## src/rtl/uop_issue_arbiter.sv

```systemverilog
// Round-robin issue arbiter in front of a shared fixed-latency uop_block. Tracks in-flight
// requester IDs and queues results in a credit-protected response FIFO.
module uop_issue_arbiter #(
    parameter int unsigned N_REQ      = 4,
    parameter int unsigned W          = 32,
    parameter int unsigned LAT        = 1,
    parameter int unsigned FIFO_DEPTH = 4
) (
    input  logic                          clk,
    input  logic                          rst_n,
    input  logic [N_REQ-1:0]              req_valid,
    output logic [N_REQ-1:0]              req_ready,
    input  logic [N_REQ*W-1:0]            req_src,
    input  logic [N_REQ*$clog2(W)-1:0]    req_shamt,
    output logic [W-1:0]                  blk_src,
    output logic [$clog2(W)-1:0]          blk_shamt,
    input  logic [W-1:0]                  blk_dst,
    output logic                          rsp_valid,
    input  logic                          rsp_ready,
    output logic [W-1:0]                  rsp_data,
    output logic [$clog2(N_REQ)-1:0]      rsp_id,
    output logic                          idle
);

    localparam int unsigned SW = $clog2(W);
    localparam int unsigned IW = $clog2(N_REQ);
    localparam int unsigned PW = (FIFO_DEPTH > 1) ? $clog2(FIFO_DEPTH) : 1;
    localparam int unsigned CW = $clog2(FIFO_DEPTH + 1);
    localparam int unsigned FW = $clog2(FIFO_DEPTH + LAT + 2);

    logic [IW-1:0]         last_q;
    logic [IW-1:0]         win;
    logic [IW-1:0]         cand;
    logic                  grant;
    logic                  issue_ok;
    logic                  hs;
    logic [W-1:0]          sel_src;
    logic [SW-1:0]         sel_shamt;
    logic [W-1:0]          src_q;
    logic [SW-1:0]         shamt_q;
    logic [LAT:0]          vld_q;
    logic [LAT:0][IW-1:0]  id_q;
    logic [FW-1:0]         inflight;
    logic [FW-1:0]         used;
    logic                  cap;
    logic                  pop;
    logic [W-1:0]          fdata_q [FIFO_DEPTH];
    logic [IW-1:0]         fid_q   [FIFO_DEPTH];
    logic [PW-1:0]         head_q;
    logic [PW-1:0]         tail_q;
    logic [CW-1:0]         count_q;

    function automatic logic [PW-1:0] ptr_inc(input logic [PW-1:0] p);
        return (p == PW'(FIFO_DEPTH - 1)) ? '0 : p + 1'b1;
    endfunction

    always_comb begin
        inflight = '0;
        for (int i = 0; i <= int'(LAT); i++) begin
            inflight = inflight + FW'(vld_q[i]);
        end
    end

    // A pop this cycle frees its slot only once count_q has dropped, i.e. next cycle.
    assign used     = FW'(count_q) + inflight;
    assign issue_ok = rst_n && (used < FW'(FIFO_DEPTH));

    always_comb begin
        grant = 1'b0;
        win   = '0;
        cand  = '0;
        for (int k = 1; k <= int'(N_REQ); k++) begin
            cand = IW'((int'(last_q) + k) % int'(N_REQ));
            if (!grant && req_valid[cand]) begin
                grant = 1'b1;
                win   = cand;
            end
        end
    end

    always_comb begin
        req_ready = '0;
        if (issue_ok && grant) begin
            req_ready[win] = 1'b1;
        end
    end

    assign hs = issue_ok && grant;

    always_comb begin
        sel_src   = '0;
        sel_shamt = '0;
        for (int i = 0; i < int'(N_REQ); i++) begin
            if (win == IW'(i)) begin
                sel_src   = req_src[i*W +: W];
                sel_shamt = req_shamt[i*SW +: SW];
            end
        end
    end

    always_ff @(posedge clk or negedge rst_n) begin
        if (!rst_n) begin
            last_q  <= IW'(N_REQ - 1);
            src_q   <= '0;
            shamt_q <= '0;
            vld_q   <= '0;
            id_q    <= '0;
        end else begin
            if (hs) begin
                last_q  <= win;
                src_q   <= sel_src;
                shamt_q <= sel_shamt;
            end
            vld_q[0] <= hs;
            id_q[0]  <= win;
            for (int i = 1; i <= int'(LAT); i++) begin
                vld_q[i] <= vld_q[i-1];
                id_q[i]  <= id_q[i-1];
            end
        end
    end

    assign blk_src   = src_q;
    assign blk_shamt = shamt_q;

    assign cap       = vld_q[LAT];
    assign rsp_valid = (count_q != '0);
    assign pop       = rsp_valid && rsp_ready;

    always_ff @(posedge clk or negedge rst_n) begin
        if (!rst_n) begin
            head_q  <= '0;
            tail_q  <= '0;
            count_q <= '0;
        end else begin
            if (cap) begin
                tail_q <= ptr_inc(tail_q);
            end
            if (pop) begin
                head_q <= ptr_inc(head_q);
            end
            if (cap && !pop) begin
                count_q <= count_q + 1'b1;
            end else if (!cap && pop) begin
                count_q <= count_q - 1'b1;
            end
        end
    end

    // Storage needs no reset; the outputs are masked while the FIFO is empty.
    always_ff @(posedge clk) begin
        if (cap) begin
            fdata_q[tail_q] <= blk_dst;
            fid_q[tail_q]   <= id_q[LAT];
        end
    end

    assign rsp_data = rsp_valid ? fdata_q[head_q] : '0;
    assign rsp_id   = rsp_valid ? fid_q[head_q] : '0;
    assign idle     = (inflight == '0) && (count_q == '0);

    assert property (@(posedge clk) disable iff (!rst_n)
        !(cap && (count_q == CW'(FIFO_DEPTH))));

endmodule
```

## config.mk

```make
export PLATFORM = ihp-sg13g2
export DESIGN_NAME = uop_issue_arbiter
export DESIGN_NICKNAME = d
export VERILOG_FILES = /design/src/rtl/uop_issue_arbiter.sv
export SDC_FILE = /design/constraint.sdc
export NUM_CORES = 1
export LEC_CHECK = 0
export BUFFER_PORTS_ARGS = -buffer_cell sg13g2_buf_2
export CAP_MARGIN = 10
export CORE_MARGIN = 18
export CORE_UTILIZATION = 51
export DETAILED_ROUTE_END_ITERATION = 7
export GPL_TIMING_DRIVEN = 0
export PLACE_DENSITY_LB_ADDON = 0.08
export SYNTH_ARGS = -nofsm -noshare
export SYNTH_HDL_FRONTEND = slang
export SYNTH_SLANG_ARGS = --single-unit
export TNS_END_PERCENT = 30
```

## constraint.sdc

```tcl
create_clock -name clk -period 1.85 [get_ports clk]
set_input_delay 0.4625 -clock clk [delete_from_list [all_inputs] [get_ports clk]]
set_output_delay 0.4625 -clock clk [all_outputs]
set_load 0.01 [all_outputs]
```

=== Yosys cells after proc, flatten, opt, wreduce, memory -nomap -nowiden ===
Memory sizes are Yosys's and may differ from the RTL's.
Index checks and enable logic that the tools add are counted.

* Flip-flop bits (word level): 52
* RAM bits: 136
* Input bits: 187
* Output and inout bits: 77
* Word-level logic and storage cells: 88
* Memories: 2

{| class="wikitable"
|+ Memory list
! name !! depth !! bits a word !! read ports !! clocked after memory_dff !! wr ports !! line !! text
|-
| fdata_q || 4 || 32 || 1 || 0 || 1 || 47 || <nowiki>logic [W-1:0] fdata_q [FIFO_DEPTH];</nowiki>
|-
| fid_q || 4 || 2 || 1 || 0 || 1 || 48 || <nowiki>logic [IW-1:0] fid_q [FIFO_DEPTH];</nowiki>
|}

* Add/sub/neg operators: 10
* $lt $le $gt $ge: 7
* Equality and inequality tests: 5
* Multiplexer cells: 35
* Reduce and logical (&&, ||, !) cells: 20

{| class="wikitable"
|+ Operator list
! operator !! number
|-
| $mux 32 || 5
|-
| $mux 5 || 4
|-
| $lt 2x3->1 const B || 5
|-
| $mux 2 || 7
|-
| $mux 1 || 11
|-
| $logic_and 1x1->1 || 10
|-
| $add 2x1->2 const B || 4
|-
| $bmux 1 s2 || 4
|-
| $eq 2x2->1 const B || 4
|-
| $logic_not 3->1 || 2
|-
| $mux 3 || 2
|-
| $logic_not 1->1 || 5
|-
| $add 2x2->2 const B || 2
|-
| $mux 4 || 1
|-
| $add 3x1->3 const B || 1
|-
| $add 3x2->3 || 1
|-
| $lt 3x3->1 const B || 1
|-
| $reduce_bool 3->1 || 1
|-
| $sub 3x1->3 const B || 1
|-
| $add 1x1->2 || 1
|-
| $demux 1 s2 || 1
|-
| $eq 2x1->1 const B || 1
|-
| $ge 2x1->1 const B || 1
|-
| $logic_not 2->1 || 1
|-
| $reduce_bool 2->1 || 1
|}

=== Logic depth before layout (Yosys ltp) ===
Gate-level depths: netlist of run 1.

* Depth after elaboration: 18
* Gate-level depth with buffers: 9
* Depth with buffers taken out: 6

=== Worst setup path after synthesis of run 1 ===
Ideal clock, no wire load.

* Kind: input -> output
* From: input req_valid[3]
* To: output req_ready[0]
* Arrival time: 1.165 ns
* Data required time: 1.387 ns
* Slack: 0.222 ns
* Stages: 8
* Path buffers: 4
* Cells stage by stage: buf_16 and2_2 nor3_2 buf_2 nor2_2 buf_8 buf_8 nor3_1

* Cells in the longest elaborated chain, start to end: 17
* Elaborated cells on any way between the ends: 29
* Those cells by class: order compare: 2; mux: 19; reduce/logical: 8

{| class="wikitable"
|+ RTL lines
! element !! line !! text
|-
| start, declared || 11 || <nowiki>input logic [N_REQ-1:0] req_valid,</nowiki>
|-
| $bmux 1 s2 || 74 || <nowiki>if (!grant && req_valid[cand]) begin</nowiki>
|-
| $mux 1 (implied by the code) || 74 ||
|-
| $mux 1 || 74 ||
|-
| $logic_not 1->1 || 74 ||
|-
| $logic_and 1x1->1 || 74 ||
|-
| $mux 1 || 74 ||
|-
| $logic_not 1->1 || 74 ||
|-
| $logic_and 1x1->1 || 74 ||
|-
| [2 not listed] || n/a ||
|-
| $logic_and 1x1->1 || 74 ||
|-
| $mux 2 (*) || 74 ||
|-
| via win[1] || 32 || <nowiki>logic [IW-1:0] win;</nowiki>
|-
| $lt 2x3->1 (implied by the code) / $ge 2x1->1 (equally long branches) || 84 || <nowiki>req_ready[win] = 1'b1;</nowiki>
|-
| $logic_and 1x1->1 (implied by the code) || 84 ||
|-
| $mux 1 (implied by the code) || 84 ||
|-
| $demux 1 s2 (*) || 84 ||
|-
| $mux 4 (*) || 83 || <nowiki>if (issue_ok && grant) begin</nowiki>
|-
| end, declared || 12 || <nowiki>output logic [N_REQ-1:0] req_ready,</nowiki>
|}

Mark *: on every way through the listed nets, which the timed path passes. The rest lies on a longest branch. The select of a mux whose other input is x is not followed.

=== Final worst setup path of run 1 ===
* From: register last_q[0]
* To: output req_ready[1]

* Cells in the longest elaborated chain, start to end: 18
* Elaborated cells on any way between the ends: 33
* Those cells by class: add/sub: 4; order compare: 2; mux: 19; reduce/logical: 8

{| class="wikitable"
|+ RTL lines
! element !! line !! text
|-
| start, declared || 31 || <nowiki>logic [IW-1:0] last_q;</nowiki>
|-
| start signal, assigned || 103 || <nowiki>last_q <= IW'(N_REQ - 1);</nowiki>
|-
| start signal, assigned || 110 || <nowiki>last_q <= win;</nowiki>
|-
| $add 2x1->2 || 73 || <nowiki>cand = IW'((int'(last_q) + k) % int'(N_REQ));</nowiki>
|-
| $bmux 1 s2 || 74 ||
|-
| $mux 1 (implied by the code) || 74 ||
|-
| $mux 1 || 74 ||
|-
| $logic_not 1->1 || 74 ||
|-
| $logic_and 1x1->1 || 74 ||
|-
| $mux 1 || 74 ||
|-
| $logic_not 1->1 || 74 ||
|-
| [2 not listed] || n/a ||
|-
| $logic_not 1->1 || 74 ||
|-
| $logic_and 1x1->1 || 74 ||
|-
| $mux 2 || 74 ||
|-
| $lt 2x3->1 (implied by the code) / $ge 2x1->1 (equally long branches) || 84 ||
|-
| $logic_and 1x1->1 (implied by the code) || 84 ||
|-
| $mux 1 (implied by the code) || 84 ||
|-
| $demux 1 s2 || 84 ||
|-
| $mux 4 (*) || 83 ||
|}

Every way passes the cells marked *; elsewhere a longest branch is shown, timed or not. The select of a mux whose other input is x is not followed.

==> results by group, run 1 <==
Outcome
  • Status: complete, but fails checks
  • Failing checks: fanout limit

Setup path
  • Setup CP Type: reg -> out
  • Worst Setup SP: last_q[0]$_DFFE_PN1P_
  • RR Endpoint: blk_src[2]$_DFFE_PN0P_
  • FF-to-FF path depth: 9
  • CP endpoint: req_ready[1]
  • Crit path arrival time: 1.38 ns
  • WP data required: 1.39 ns
  • CP Launch Type: register
  • CP Capture Type: output port
  • CP max FO: 8
  • Start of the worst register-to-register path: last_q[0]$_DFFE_PN1P_
  • R2R Setup Slk: 0.14 ns

Power
  • PwrDens: 883 nW/µm²
  • LEAKAGE: 0.832 µW
  • Peak VDD IR: 0.0189 V

Placement
  • Port Buffer Count: 261
  • Dpl hpwl: 29500 µm
  • Dpl cell area: 20700 µm²
  • GPL Wtd Cong: 0.635
  • Post-place setup slack: -0.546 ns

STA
  • Final period utilization: 99.5%
  • Final Hold Viols: 0
  • Tightest Pin Transition: 0.392 ns
  • Unrepaired setup endpoints after global routing: true
  • Clock Skews: 0.0114 ns
  • Worst setup margin: 0.00965 ns
  • FMAX: 0.543 GHz
  • Minimum clock period: 1.84 ns
  • Worst slew margin: 84.4%
  • Setup Viol. Count Final: 0
  • Pins over their fanout limit: 1
  • Max Slew Vio Count: 0

Hold path
  • Worst hold path class: reg -> reg
  • Hold path cells: 0

CTS
  • Worst-path clk slew: 0.03 ns
  • CTS Hold Buffers Added: 0
  • Clock Latency Late Sink: 0.38 ns
  • Num CTS Buffers: 49
  • CTS root buffer: buf_8
  • H-tree Lvls: 5
  • Sink Count: 188
  • CTS tree: done
  • Clk buf depth: 3

Global route
  • Largest net degree at the start of global routing: 17
  • Vias in the first global route: 7624
  • Initial antenna violation count: 0
  • First-pass GRT wire length: 55100 µm
  • Overflow after GRT: 0
  • Total GRT Usage: 10.3%

Drt
  • DR WL/cell: 31.6 µm
  • Via count: 6719
  • DRC: 0
  • WL final: 37400 µm
  • Via density per instance: 5.69
  • Initial DRC count: 336
  • Antenna viol nets, final: 0
  • Drt pass-1 iters: 4

Floorplanning
  • Row count: 48
  • Core box area: 33000 µm²
  • N_taps: 0
  • Area of the die: 47800 µm²
  • Starting Density: 51.5%
  • Width of the die: 219 µm
  • Die Y: 219 µm
  • # IOs: 264

Synth
  • Post-synth top cells: 188 x dfrbpq_1, 174 x mux2_1, 55 x mux4_1, 41 x o21ai_1, 39 x nor2b_1
  • Synth Flop Type: dfrbpq_1
  • Syn Inst Count: 665
  • Synth top area cells: dfrbpq_1 54%, mux2_1 19%, mux4_1 12%
  • Synth warnings: 1
  • Library cells used by synthesis: 35
  • Synth area leader: dfrbpq_1
  • FF+latch count, synth: 188
  • Syn Area/Cell: 25.6 µm²
  • Cell with the most instances after synthesis: dfrbpq_1
  • Top cell type's share of synthesized area: 54.2%
  • Synthesized area: 17000 µm²
  • Register area share after synthesis: 54.2%

Cells and area
  • Ratio of cells with drive above 1 in the final layout: 34.5%
  • Syn-to-layout area delta: 34.6%
  • Design area: 22900 µm²
  • Nets: 1366
  • Ant diodes: 0

Run
  • Max Cap Viol: 0
cell type report:
| type | instances | area (µm²) |
|---|---|---|
| inverter | 24 | 149 |
| timing repair buffer | 331 | 3210 |
| tie | 136 | 987 |
| clock buffer | 49 | 1500 |
| sequential | 188 | 9220 |
| clock inverter | 4 | 21.8 |
| buffer | 57 | 844 |
| fill | 1443 | 10100 |
| multi-input combinational | 392 | 6960 |
flip-flops by register name (all words and copies together), names as in the netlist:
signal,flops
fid_q,8
id_q,4
vld_q,2
tail_q,2
blk_shamt,5
blk_src,32
fdata_q,128
last_q,2
count_q,3
head_q,2
placed cells by master, fill, tap and decap left out, types with 4 or more instances in the layout:
cell type | Yosys | layout
a221oi_1 | 16 | 16
a22oi_1 | 16 | 16
buf_1 | 10 | 54
buf_16 | 3 | 27
buf_2 | 36 | 298
buf_4 | 6 | 14
buf_8 | 5 | 44
dfrbpq_1 | 188 | 185
inv_1 | 22 | 24
mux2_1 | 174 | 174
mux4_1 | 55 | 55
nand2_1 | 7 | 6
nand3_1 | 4 | 4
nor2_1 | 7 | 6
nor2b_1 | 39 | 34
nor2b_2 | 0 | 5
nor3_1 | 7 | 4
nor3_2 | 1 | 4
o21ai_1 | 41 | 41
tiehi | 1 | 136
xnor2_1 | 4 | 4
where the power goes:
| group | internal, µW | switching, µW | total, µW |
|---|---|---|---|
| Clock | 2570 | 1240 | 3810 |
| Sequential | 8310 | 703 | 9020 |
| Combinational | 4580 | 2800 | 7380 |
metal layers:
metal	share of wire [%]	wire, µm	global-route usage [%]
Metal5	0	0	0
Metal4	2.2	835	0.0831
Metal3	48	18100	17.9
Metal2	49	18400	23.7
through the flow:
stage	total power (µW)	hold WS [ns]	TNS, ns	utilization, %	cells
floorplan	13600	0.184	0	-	800
CTS	20200	0.202	-0.00639	68.7	1170
global route	21200	0.204	-0.148	69.4	1181
finish	20200	0.196	0	69.4	1181
global placement	15600	0.185	-5.10	61.7	1061
detailed placement	15900	0.192	-18.42	62.8	1113
critical path, cell delays in order, from the launching register on:
cell and delay, ns:
dfrbpq_2 0.21, and2_2 0.11, o21ai_1 0.08, and3_2 0.18, buf_16 0.08, buf_16 0.08
buf_16 0.07, buf_16 0.07, nor3_2 0.03, buf_2 0.09
kinds of logic (layout without fill, tap and decap cells):
group | after synthesis | count (layout) | share of synthesized area (%)
AOI/OAI and AO/OA | 82 | 82 | 5.18
xor gates and xnor gates | 6 | 6 | 0.512
buffers and inverters | 84 | 465 | 5.16
DFF | 188 | 188 | 54.2
muxes | 229 | 229 | 30.9
other | 1 | 136 | 0.0427
and+or+nand+nor | 75 | 75 | 4.05
repair_timing:
action                                  CTS  global route
setup buffers                             7            12
resized for setup                        63            24
pin swaps                                 3             6
endpoints found under the setup margin   53            31
worst min path at each step:
stage | start | to | slack [ns]
5_1_grt | id_q[1]$_DFF_PN0_ | id_q[3]$_DFF_PN0_ | 0.20
2_1_floorplan | id_q[0]$_DFF_PN0_ | id_q[2]$_DFF_PN0_ | 0.18
4_1_cts | id_q[1]$_DFF_PN0_ | id_q[3]$_DFF_PN0_ | 0.20
3_3_place_gp | id_q[0]$_DFF_PN0_ | id_q[2]$_DFF_PN0_ | 0.19
6_report | id_q[1]$_DFF_PN0_ | id_q[3]$_DFF_PN0_ | 0.20
3_5_place_dp | id_q[1]$_DFF_PN0_ | id_q[3]$_DFF_PN0_ | 0.19
Note: power is estimated with default switching activity, not from simulation.
==> inputs of run 2 (changes only) <==
--- a/config.mk
+++ b/config.mk
@@ -5,13 +5,16 @@
 export SDC_FILE = /design/constraint.sdc
 export NUM_CORES = 1
 export LEC_CHECK = 0
+export ABC_AREA = 1
 export BUFFER_PORTS_ARGS = -buffer_cell sg13g2_buf_2
 export CAP_MARGIN = 10
 export CORE_MARGIN = 18
 export CORE_UTILIZATION = 51
+export CTS_CLUSTER_DIAMETER = 60
 export DETAILED_ROUTE_END_ITERATION = 7
 export GPL_TIMING_DRIVEN = 0
 export PLACE_DENSITY_LB_ADDON = 0.08
+export SETUP_SLACK_MARGIN = 0.3
 export SYNTH_ARGS = -nofsm -noshare
 export SYNTH_HDL_FRONTEND = slang
 export SYNTH_SLANG_ARGS = --single-unit
==> results by group, run 2 <==
Outcome
  • Status: complete, but fails checks (unchanged)
  • Failing checks: fanout limit, setup timing (was fanout limit)

Placement
  • Port Buffer Count: 263 (was 261)
  • Dpl cell area: 22700 µm² (was 20700 µm²)
  • Post-place setup slack: -0.579 ns (was -0.546 ns)
  • Dpl hpwl: 41500 µm (was 29500 µm)
  • GPL Wtd Cong: 0.630 (was 0.635)

Synth
  • Synth Flop Type: dfrbpq_1 (unchanged)
  • Post-synth top cells: 188 x dfrbpq_1, 180 x nand2_1, 177 x o21ai_1, 151 x nand3_1, 86 x nand2b_1 (was 188 x dfrbpq_1, 174 x mux2_1, 55 x mux4_1, 41 x o21ai_1, 39 x nor2b_1)
  • Simple-gate share of the synthesized area: 28.4% (was 4.05%)
  • Synthesized area: 18500 µm² (was 17000 µm²)
  • Syn Area/Cell: 14.8 µm² (was 25.6 µm²)
  • Syn Inst Count: 1253 (was 665)
  • FF+latch count, synth: 188 (unchanged)
  • XOR/XNOR share of the synthesized area: 0.627% (was 0.512%)
  • Synth warnings: 1 (unchanged)
  • Register area share after synthesis: 49.7% (was 54.2%)
  • Post-synthesis mux area share: 0% (was 30.9%)
  • Library cells used by synthesis: 25 (was 35)
  • Complex-gate fraction of the synthesized area: 13.7% (was 5.18%)
  • Synth area leader: dfrbpq_1 (unchanged)
  • Largest family of logic cells by synthesized area: simple AND/OR/NAND/NOR gates (was multiplexers)
  • Cell with the most instances after synthesis: dfrbpq_1 (unchanged)
  • Synth top area cells: dfrbpq_1 50%, o21ai_1 8.7%, nand3_1 7.4% (was dfrbpq_1 54%, mux2_1 19%, mux4_1 12%)
  • Top cell type's share of synthesized area: 49.7% (was 54.2%)

Drt
  • WL final: 55300 µm (was 37400 µm)
  • Initial DRC count: 845 (was 336)
  • Via density per instance: 5.81 (was 5.69)
  • Via count: 10697 (was 6719)
  • DR WL/cell: 30.0 µm (was 31.6 µm)
  • Antenna viol nets, final: 0 (unchanged)
  • Drt pass-1 iters: 4 (unchanged)
  • DRC: 0 (unchanged)

CTS
  • Sink Count: 188 (unchanged)
  • CTS tree: done (unchanged)
  • CTS root buffer: buf_8 (unchanged)
  • H-tree Lvls: 5 (unchanged)
  • Worst-path clk slew: 0.03 ns (about the same)
  • Clock Latency Late Sink: 0.38 ns (about the same)
  • CTS Hold Buffers Added: 0 (unchanged)
  • Num CTS Buffers: 49 (unchanged)
  • Clk buf depth: 3 (unchanged)

STA
  • Worst setup margin: -0.351 ns (was 0.00965 ns)
  • Final period utilization: 119% (was 99.5%)
  • Minimum clock period: 2.20 ns (was 1.84 ns)
  • Clock Skews: 0.0134 ns (was 0.0114 ns)
  • Unrepaired setup endpoints after global routing: true (unchanged)
  • Pins over their fanout limit: 1 (unchanged)
  • FMAX: 0.454 GHz (was 0.543 GHz)
  • Hold_ws: 0.192 ns (was 0.196 ns)
  • Tightest Pin Transition: 0.256 ns (was 0.392 ns)
  • Max Slew Vio Count: 0 (unchanged)
  • Setup Viol. Count Final: 27 (was 0)
  • Final Hold Viols: 0 (unchanged)
  • Worst slew margin: 89.8% (was 84.4%)

Global route
  • Total GRT Usage: 13.8% (was 10.3%)
  • Vias in the first global route: 10725 (was 7624)
  • Initial antenna violation count: 0 (unchanged)
  • First-pass GRT wire length: 79500 µm (was 55100 µm)
  • Overflow after GRT: 0 (unchanged)
  • Largest net degree at the start of global routing: 17 (unchanged)

Setup path
  • Worst path cell trace: buf_8 -> buf_16 -> xnor2_1 -> nor2_2 -> nor3_1 -> nand2_1 -> nor2b_2 -> buf_8 -> buf_16 -> buf_16 -> buf_1 -> nor3_2 -> buf_2 (was and2_2 -> o21ai_1 -> and3_2 -> buf_16 -> buf_16 -> buf_16 -> buf_16 -> nor3_2 -> buf_2)
  • Start of the worst register-to-register path: last_q[0]$_DFFE_PN1P_ (unchanged)
  • CP max FO: 8 (unchanged)
  • Slowest-stage cell, CP: dfrbpq_2 (unchanged)
  • FF-to-FF path depth: 19 (was 9)
  • Crit path arrival time: 1.74 ns (was 1.38 ns)
  • R2R Setup Slk: -0.08 ns (was 0.14 ns)
  • WP data required: 1.39 ns (about the same)
  • RR Endpoint: blk_src[13]$_DFFE_PN0P_ (was blk_src[2]$_DFFE_PN0P_)
  • CP Capture Type: output port (unchanged)
  • Setup CP Type: reg -> out (unchanged)
  • Critical path's largest stage delay: 0.19 ns (was 0.21 ns)
  • CP Launch Type: register (unchanged)
  • CP most frequent cell: buf_16 (unchanged)

Cells and area
  • Commonest non-fill, non-tap cell in the layout: buf_2 (unchanged)
  • Largest reg by FF count: fdata_q (unchanged)
  • Design area: 26500 µm² (was 22900 µm²)
  • Most frequent cells in the layout: 305 x buf_2, 185 x dfrbpq_1, 177 x o21ai_1 (was 298 x buf_2, 185 x dfrbpq_1, 174 x mux2_1)
  • Syn-to-layout area delta: 43.0% (was 34.6%)
  • Seq. cell area: 9220 µm² (unchanged)
  • Max reg flops: 128 (unchanged)
  • FILL cells: 1629 (was 1443)
  • Nets: 2025 (was 1366)
  • Final core area utilization: 73.8% (was 69.4%)
  • Ratio of cells with drive above 1 in the final layout: 32.7% (was 34.5%)
  • Multi-input gate area: 8160 µm² (was 6960 µm²)
  • Ant diodes: 0 (unchanged)

Floorplanning
  • Width of the die: 227 µm (was 219 µm)
  • Die Y: 227 µm (was 219 µm)
  • Area of the die: 51300 µm² (was 47800 µm²)
  • Core box area: 35900 µm² (was 33000 µm²)
  • Starting Density: 51.6% (was 51.5%)
  • # IOs: 264 (unchanged)
  • Row count: 50 (was 48)
  • N_taps: 0 (unchanged)

Run
  • Max Cap Viol: 0 (unchanged)

Hold path
  • Worst hold path class: reg -> reg (unchanged)
  • Hold path cells: 0 (unchanged)
  • Hold path startpoint: id_q[1]$_DFF_PN0_ (unchanged)
  • Hold Crit Endpoint: id_q[3]$_DFF_PN0_ (unchanged)
run 2: final cells by class:
type                            count  area share [%]
Tie cell                          136            3.72
Timing Repair Buffer              399            17.3
Multi-Input combinational cell    884            30.8
Sequential cell                   188            34.8
Inverter                           85            1.86
Clock buffer                       49            5.68
Buffer                             95            5.78
Clock inverter                      4          0.0822
run 2: how the worst max path moves through the flow:
stage / startpoint / to / slack (ns) / cells after the start
finish: last_q[0]$_DFFE_PN1P_ / req_ready[3] / -0.35 / 13
global route: last_q[0]$_DFFE_PN1P_ / req_ready[3] / -0.42 / 13
CTS: last_q[0]$_DFFE_PN1P_ / req_ready[0] / -0.30 / 13
detailed placement: rst_n / req_ready[2] / -0.58 / 11
global placement: rst_n / req_ready[0] / -0.49 / 7
floorplan: req_valid[1] / req_ready[2] / 0.22 / 9
run 2: repair_timing:
| action | 4_1_cts | 5_1_grt |
|---|---|---|
| pin swaps | 88 | 50 |
| setup buffers | 29 | 12 |
| gates resized for setup | 249 | 37 |
| endpoints found under the setup margin | 101 | 122 |
run 2: metal layers:
| metal | GRT usage (%) | wire, µm | vias up |
|---|---|---|---|
| Metal3 | 21.8 | 24300 | 462 |
| Metal2 | 33.5 | 26900 | 4940 |
| Metal1 | - | - | 5285 |
| Metal4 | 1.20 | 3940 | 10 |
| Metal5 | 0 | 75 | - |
run 2: cells by family (layout without fill, tap and decap cells):
kind of cell | Yosys count | in the layout
other | 1 | 136
AO/OA/AOI/OAI | 268 | 268
flip-flops | 188 | 188
XOR/XNOR | 8 | 8
AND/OR/NAND/NOR | 608 | 608
buffers and inverters | 180 | 632
run 2: through the flow:
step | cells | setup TNS [ns]
finish | 1840 | -1.91
global route | 1840 | -6.33
CTS | 1828 | -1.11
detailed placement | 1746 | -20.18
global placement | 1651 | -7.93
floorplan | 1388 | 0
run 2: critical path: cells and delay by family, from the launching register on:
kind | cells | cell delay (ns)
buf+inv | 7 | 0.57
simple gates | 5 | 0.47
flops | 1 | 0.19
xor+xnor | 1 | 0.14
Power of run 2 is not shown: default switching activity piles up to over one toggle a cycle in this logic, so the estimate is an artifact.
==> inputs of run 3 (changes only) <==
==> constraint.sdc (replaced) <==
create_clock -name clk -period 1.85 [get_ports clk]
set_input_delay 0.4625 -clock clk [delete_from_list [all_inputs] [get_ports clk]]
set_output_delay 0.4625 -clock clk [all_outputs]
set_load 0.005 [all_outputs]
==> results by group, run 3 (same netlist as run 2, synthesis figures left out) <==
Drt
  • WL final: 55200 µm (was 55300 µm)
  • Drt pass-1 iters: 5 (was 4)
  • Initial DRC count: 738 (was 845)
  • DR WL/cell: 30.0 µm (about the same)
  • Via count: 10802 (was 10697)
  • DRC: 0 (unchanged)
  • Via density per instance: 5.86 (was 5.81)
  • Antenna viol nets, final: 0 (unchanged)

Cells and area
  • Nets: 2028 (was 2025)
  • Most frequent cells in the layout: 298 x buf_2, 185 x dfrbpq_1, 177 x o21ai_1 (was 305 x buf_2, 185 x dfrbpq_1, 177 x o21ai_1)
  • FILL cells: 1539 (was 1629)
  • Syn-to-layout area delta: 44.0% (was 43.0%)
  • Seq. cell area: 9220 µm² (unchanged)
  • Largest reg by FF count: fdata_q (unchanged)
  • Final core area utilization: 74.3% (was 73.8%)
  • Ratio of cells with drive above 1 in the final layout: 32.4% (was 32.7%)
  • Multi-input gate area: 8160 µm² (about the same)
  • Max reg flops: 128 (unchanged)
  • Ant diodes: 0 (unchanged)
  • Commonest non-fill, non-tap cell in the layout: buf_2 (unchanged)
  • Fin cells: 1843 (was 1840)

Placement
  • Post-place setup slack: -0.619 ns (was -0.579 ns)
  • Port Buffer Count: 263 (unchanged)
  • Placed Cells: 1746 (unchanged)
  • GPL Wtd Cong: 0.626 (was 0.630)
  • Dpl hpwl: 41800 µm (was 41500 µm)

Floorplanning
  • Area of the die: 51300 µm² (unchanged)
  • Starting Density: 51.6% (unchanged)
  • # IOs: 264 (unchanged)
  • Die Y: 227 µm (unchanged)
  • N_taps: 0 (unchanged)
  • Row count: 50 (unchanged)
  • Width of the die: 227 µm (unchanged)
  • Core box area: 35900 µm² (unchanged)

Global route
  • Initial antenna violation count: 0 (unchanged)
  • Overflow after GRT: 0 (unchanged)
  • First-pass GRT wire length: 79500 µm (about the same)
  • Largest net degree at the start of global routing: 17 (unchanged)
  • Total GRT Usage: 13.8% (about the same)
  • Vias in the first global route: 10787 (was 10725)

Hold path
  • Worst hold path class: reg -> reg (unchanged)

STA
  • Max Slew Vio Count: 0 (unchanged)
  • Final period utilization: 115% (was 119%)
  • Worst slew margin: 89.6% (was 89.8%)
  • Hold_ws: 0.193 ns (was 0.192 ns)
  • Unrepaired setup endpoints after global routing: true (unchanged)
  • Clock Skews: 0.0210 ns (was 0.0134 ns)
  • Minimum clock period: 2.13 ns (was 2.20 ns)
  • Pins over their fanout limit: 1 (unchanged)
  • Setup Viol. Count Final: 13 (was 27)
  • Tightest Pin Transition: 0.261 ns (was 0.256 ns)
  • Worst setup margin: -0.280 ns (was -0.351 ns)
  • FMAX: 0.469 GHz (was 0.454 GHz)
  • Final Hold Viols: 0 (unchanged)

CTS
  • CTS tree: done (unchanged)
  • CTS Hold Buffers Added: 0 (unchanged)
  • Sink Count: 188 (unchanged)
  • Worst-path clk slew: 0.03 ns (about the same)
  • H-tree Lvls: 5 (unchanged)
  • Num CTS Buffers: 49 (unchanged)
  • Clk buf depth: 3 (unchanged)
  • CTS root buffer: buf_8 (unchanged)
  • Clock Latency Late Sink: 0.39 ns (was 0.38 ns)

Setup path
  • Crit path arrival time: 1.67 ns (was 1.74 ns)
  • Slowest-stage cell, CP: dfrbpq_2 (unchanged)
  • CP most frequent cell: nand2_2 (was buf_16)
  • WP data required: 1.39 ns (about the same)
  • CP Capture Type: output port (unchanged)
  • Setup CP Type: reg -> out (unchanged)
  • CP Launch Type: register (unchanged)
  • Worst path cell trace: buf_8 -> buf_16 -> nand2_2 -> nand2_2 -> nor2_2 -> nand2_2 -> nand2_2 -> nand2_2 -> nand2_2 -> nand2_2 -> buf_8 -> buf_16 -> buf_16 -> buf_16 -> nor3_2 -> buf_2 (was buf_8 -> buf_16 -> xnor2_1 -> nor2_2 -> nor3_1 -> nand2_1 -> nor2b_2 -> buf_8 -> buf_16 -> buf_16 -> buf_1 -> nor3_2 -> buf_2)
  • CP max FO: 8 (unchanged)
  • Critical path's largest stage delay: 0.20 ns (was 0.19 ns)

Run
  • Max Cap Viol: 0 (unchanged)

Outcome
  • Failing checks: fanout limit, setup timing (unchanged)
  • Status: complete, but fails checks (unchanged)
run 3: path summary, 6_finish.rpt:
| kind | depth (start not counted) | from | slack (ns) | to |
|---|---|---|---|---|
| max in group asynchronous | 4 | rst_n | 0.84 | blk_src[14]$_DFFE_PN0P_ |
| hold / removal | 0 | id_q[1]$_DFF_PN0_ | 0.19 | id_q[3]$_DFF_PN0_ |
| setup reg to reg | 18 | last_q[0]$_DFFE_PN1P_ | 0 | blk_src[17]$_DFFE_PN0P_ |
| hold reg to reg | 0 | id_q[1]$_DFF_PN0_ | 0.19 | id_q[3]$_DFF_PN0_ |
| min in group asynchronous | 2 | rst_n | 0.47 | vld_q[1]$_DFF_PN0_ |
| setup / recovery | 16 | last_q[0]$_DFFE_PN1P_ | -0.28 | req_ready[3] |
run 3: cell type report:
cell class	count	share of cell area, %
inverters	85	1.84
plain buffers	95	5.56
flip-flops and latches	188	34.5
repair buffers	402	18.1
multi-input cells	884	30.6
tie cells	136	3.70
clock buffers	49	5.64
clock inverters	4	0.0816
run 3: critical path, delay by kind of cell (launching register included):
kind                   cells  cell delay [ns]
AND/OR/NAND/NOR            9             0.57
buffers and inverters      7             0.54
flip-flops                 1             0.20
run 3: per-stage QoR:
stage          cell area, µm²  setup TNS [ns]
6_report                26700           -1.28
5_1_grt                 26700           -5.64
4_1_cts                 26400           -1.38
3_5_place_dp            22700          -22.56
3_3_place_gp            22000           -6.71
2_1_floorplan           19600               0
run 3: routing by layer:
layer,GRT usage [%],wire length [µm],vias up,share of wire (%)
Metal5,0,7,-,0.013
Metal4,1.08,3960,2,7.2
Metal3,21.3,23700,548,43
Metal2,34.5,27600,4967,50
Metal1,-,-,5285,-
run 3: timing repair:
action | in CTS | in global routing
setup buffers | 36 | 8
pin swaps | 81 | 32
endpoints found under the setup margin | 98 | 113
gates resized for setup | 257 | 42
Power of run 3 is left out for the same reason.
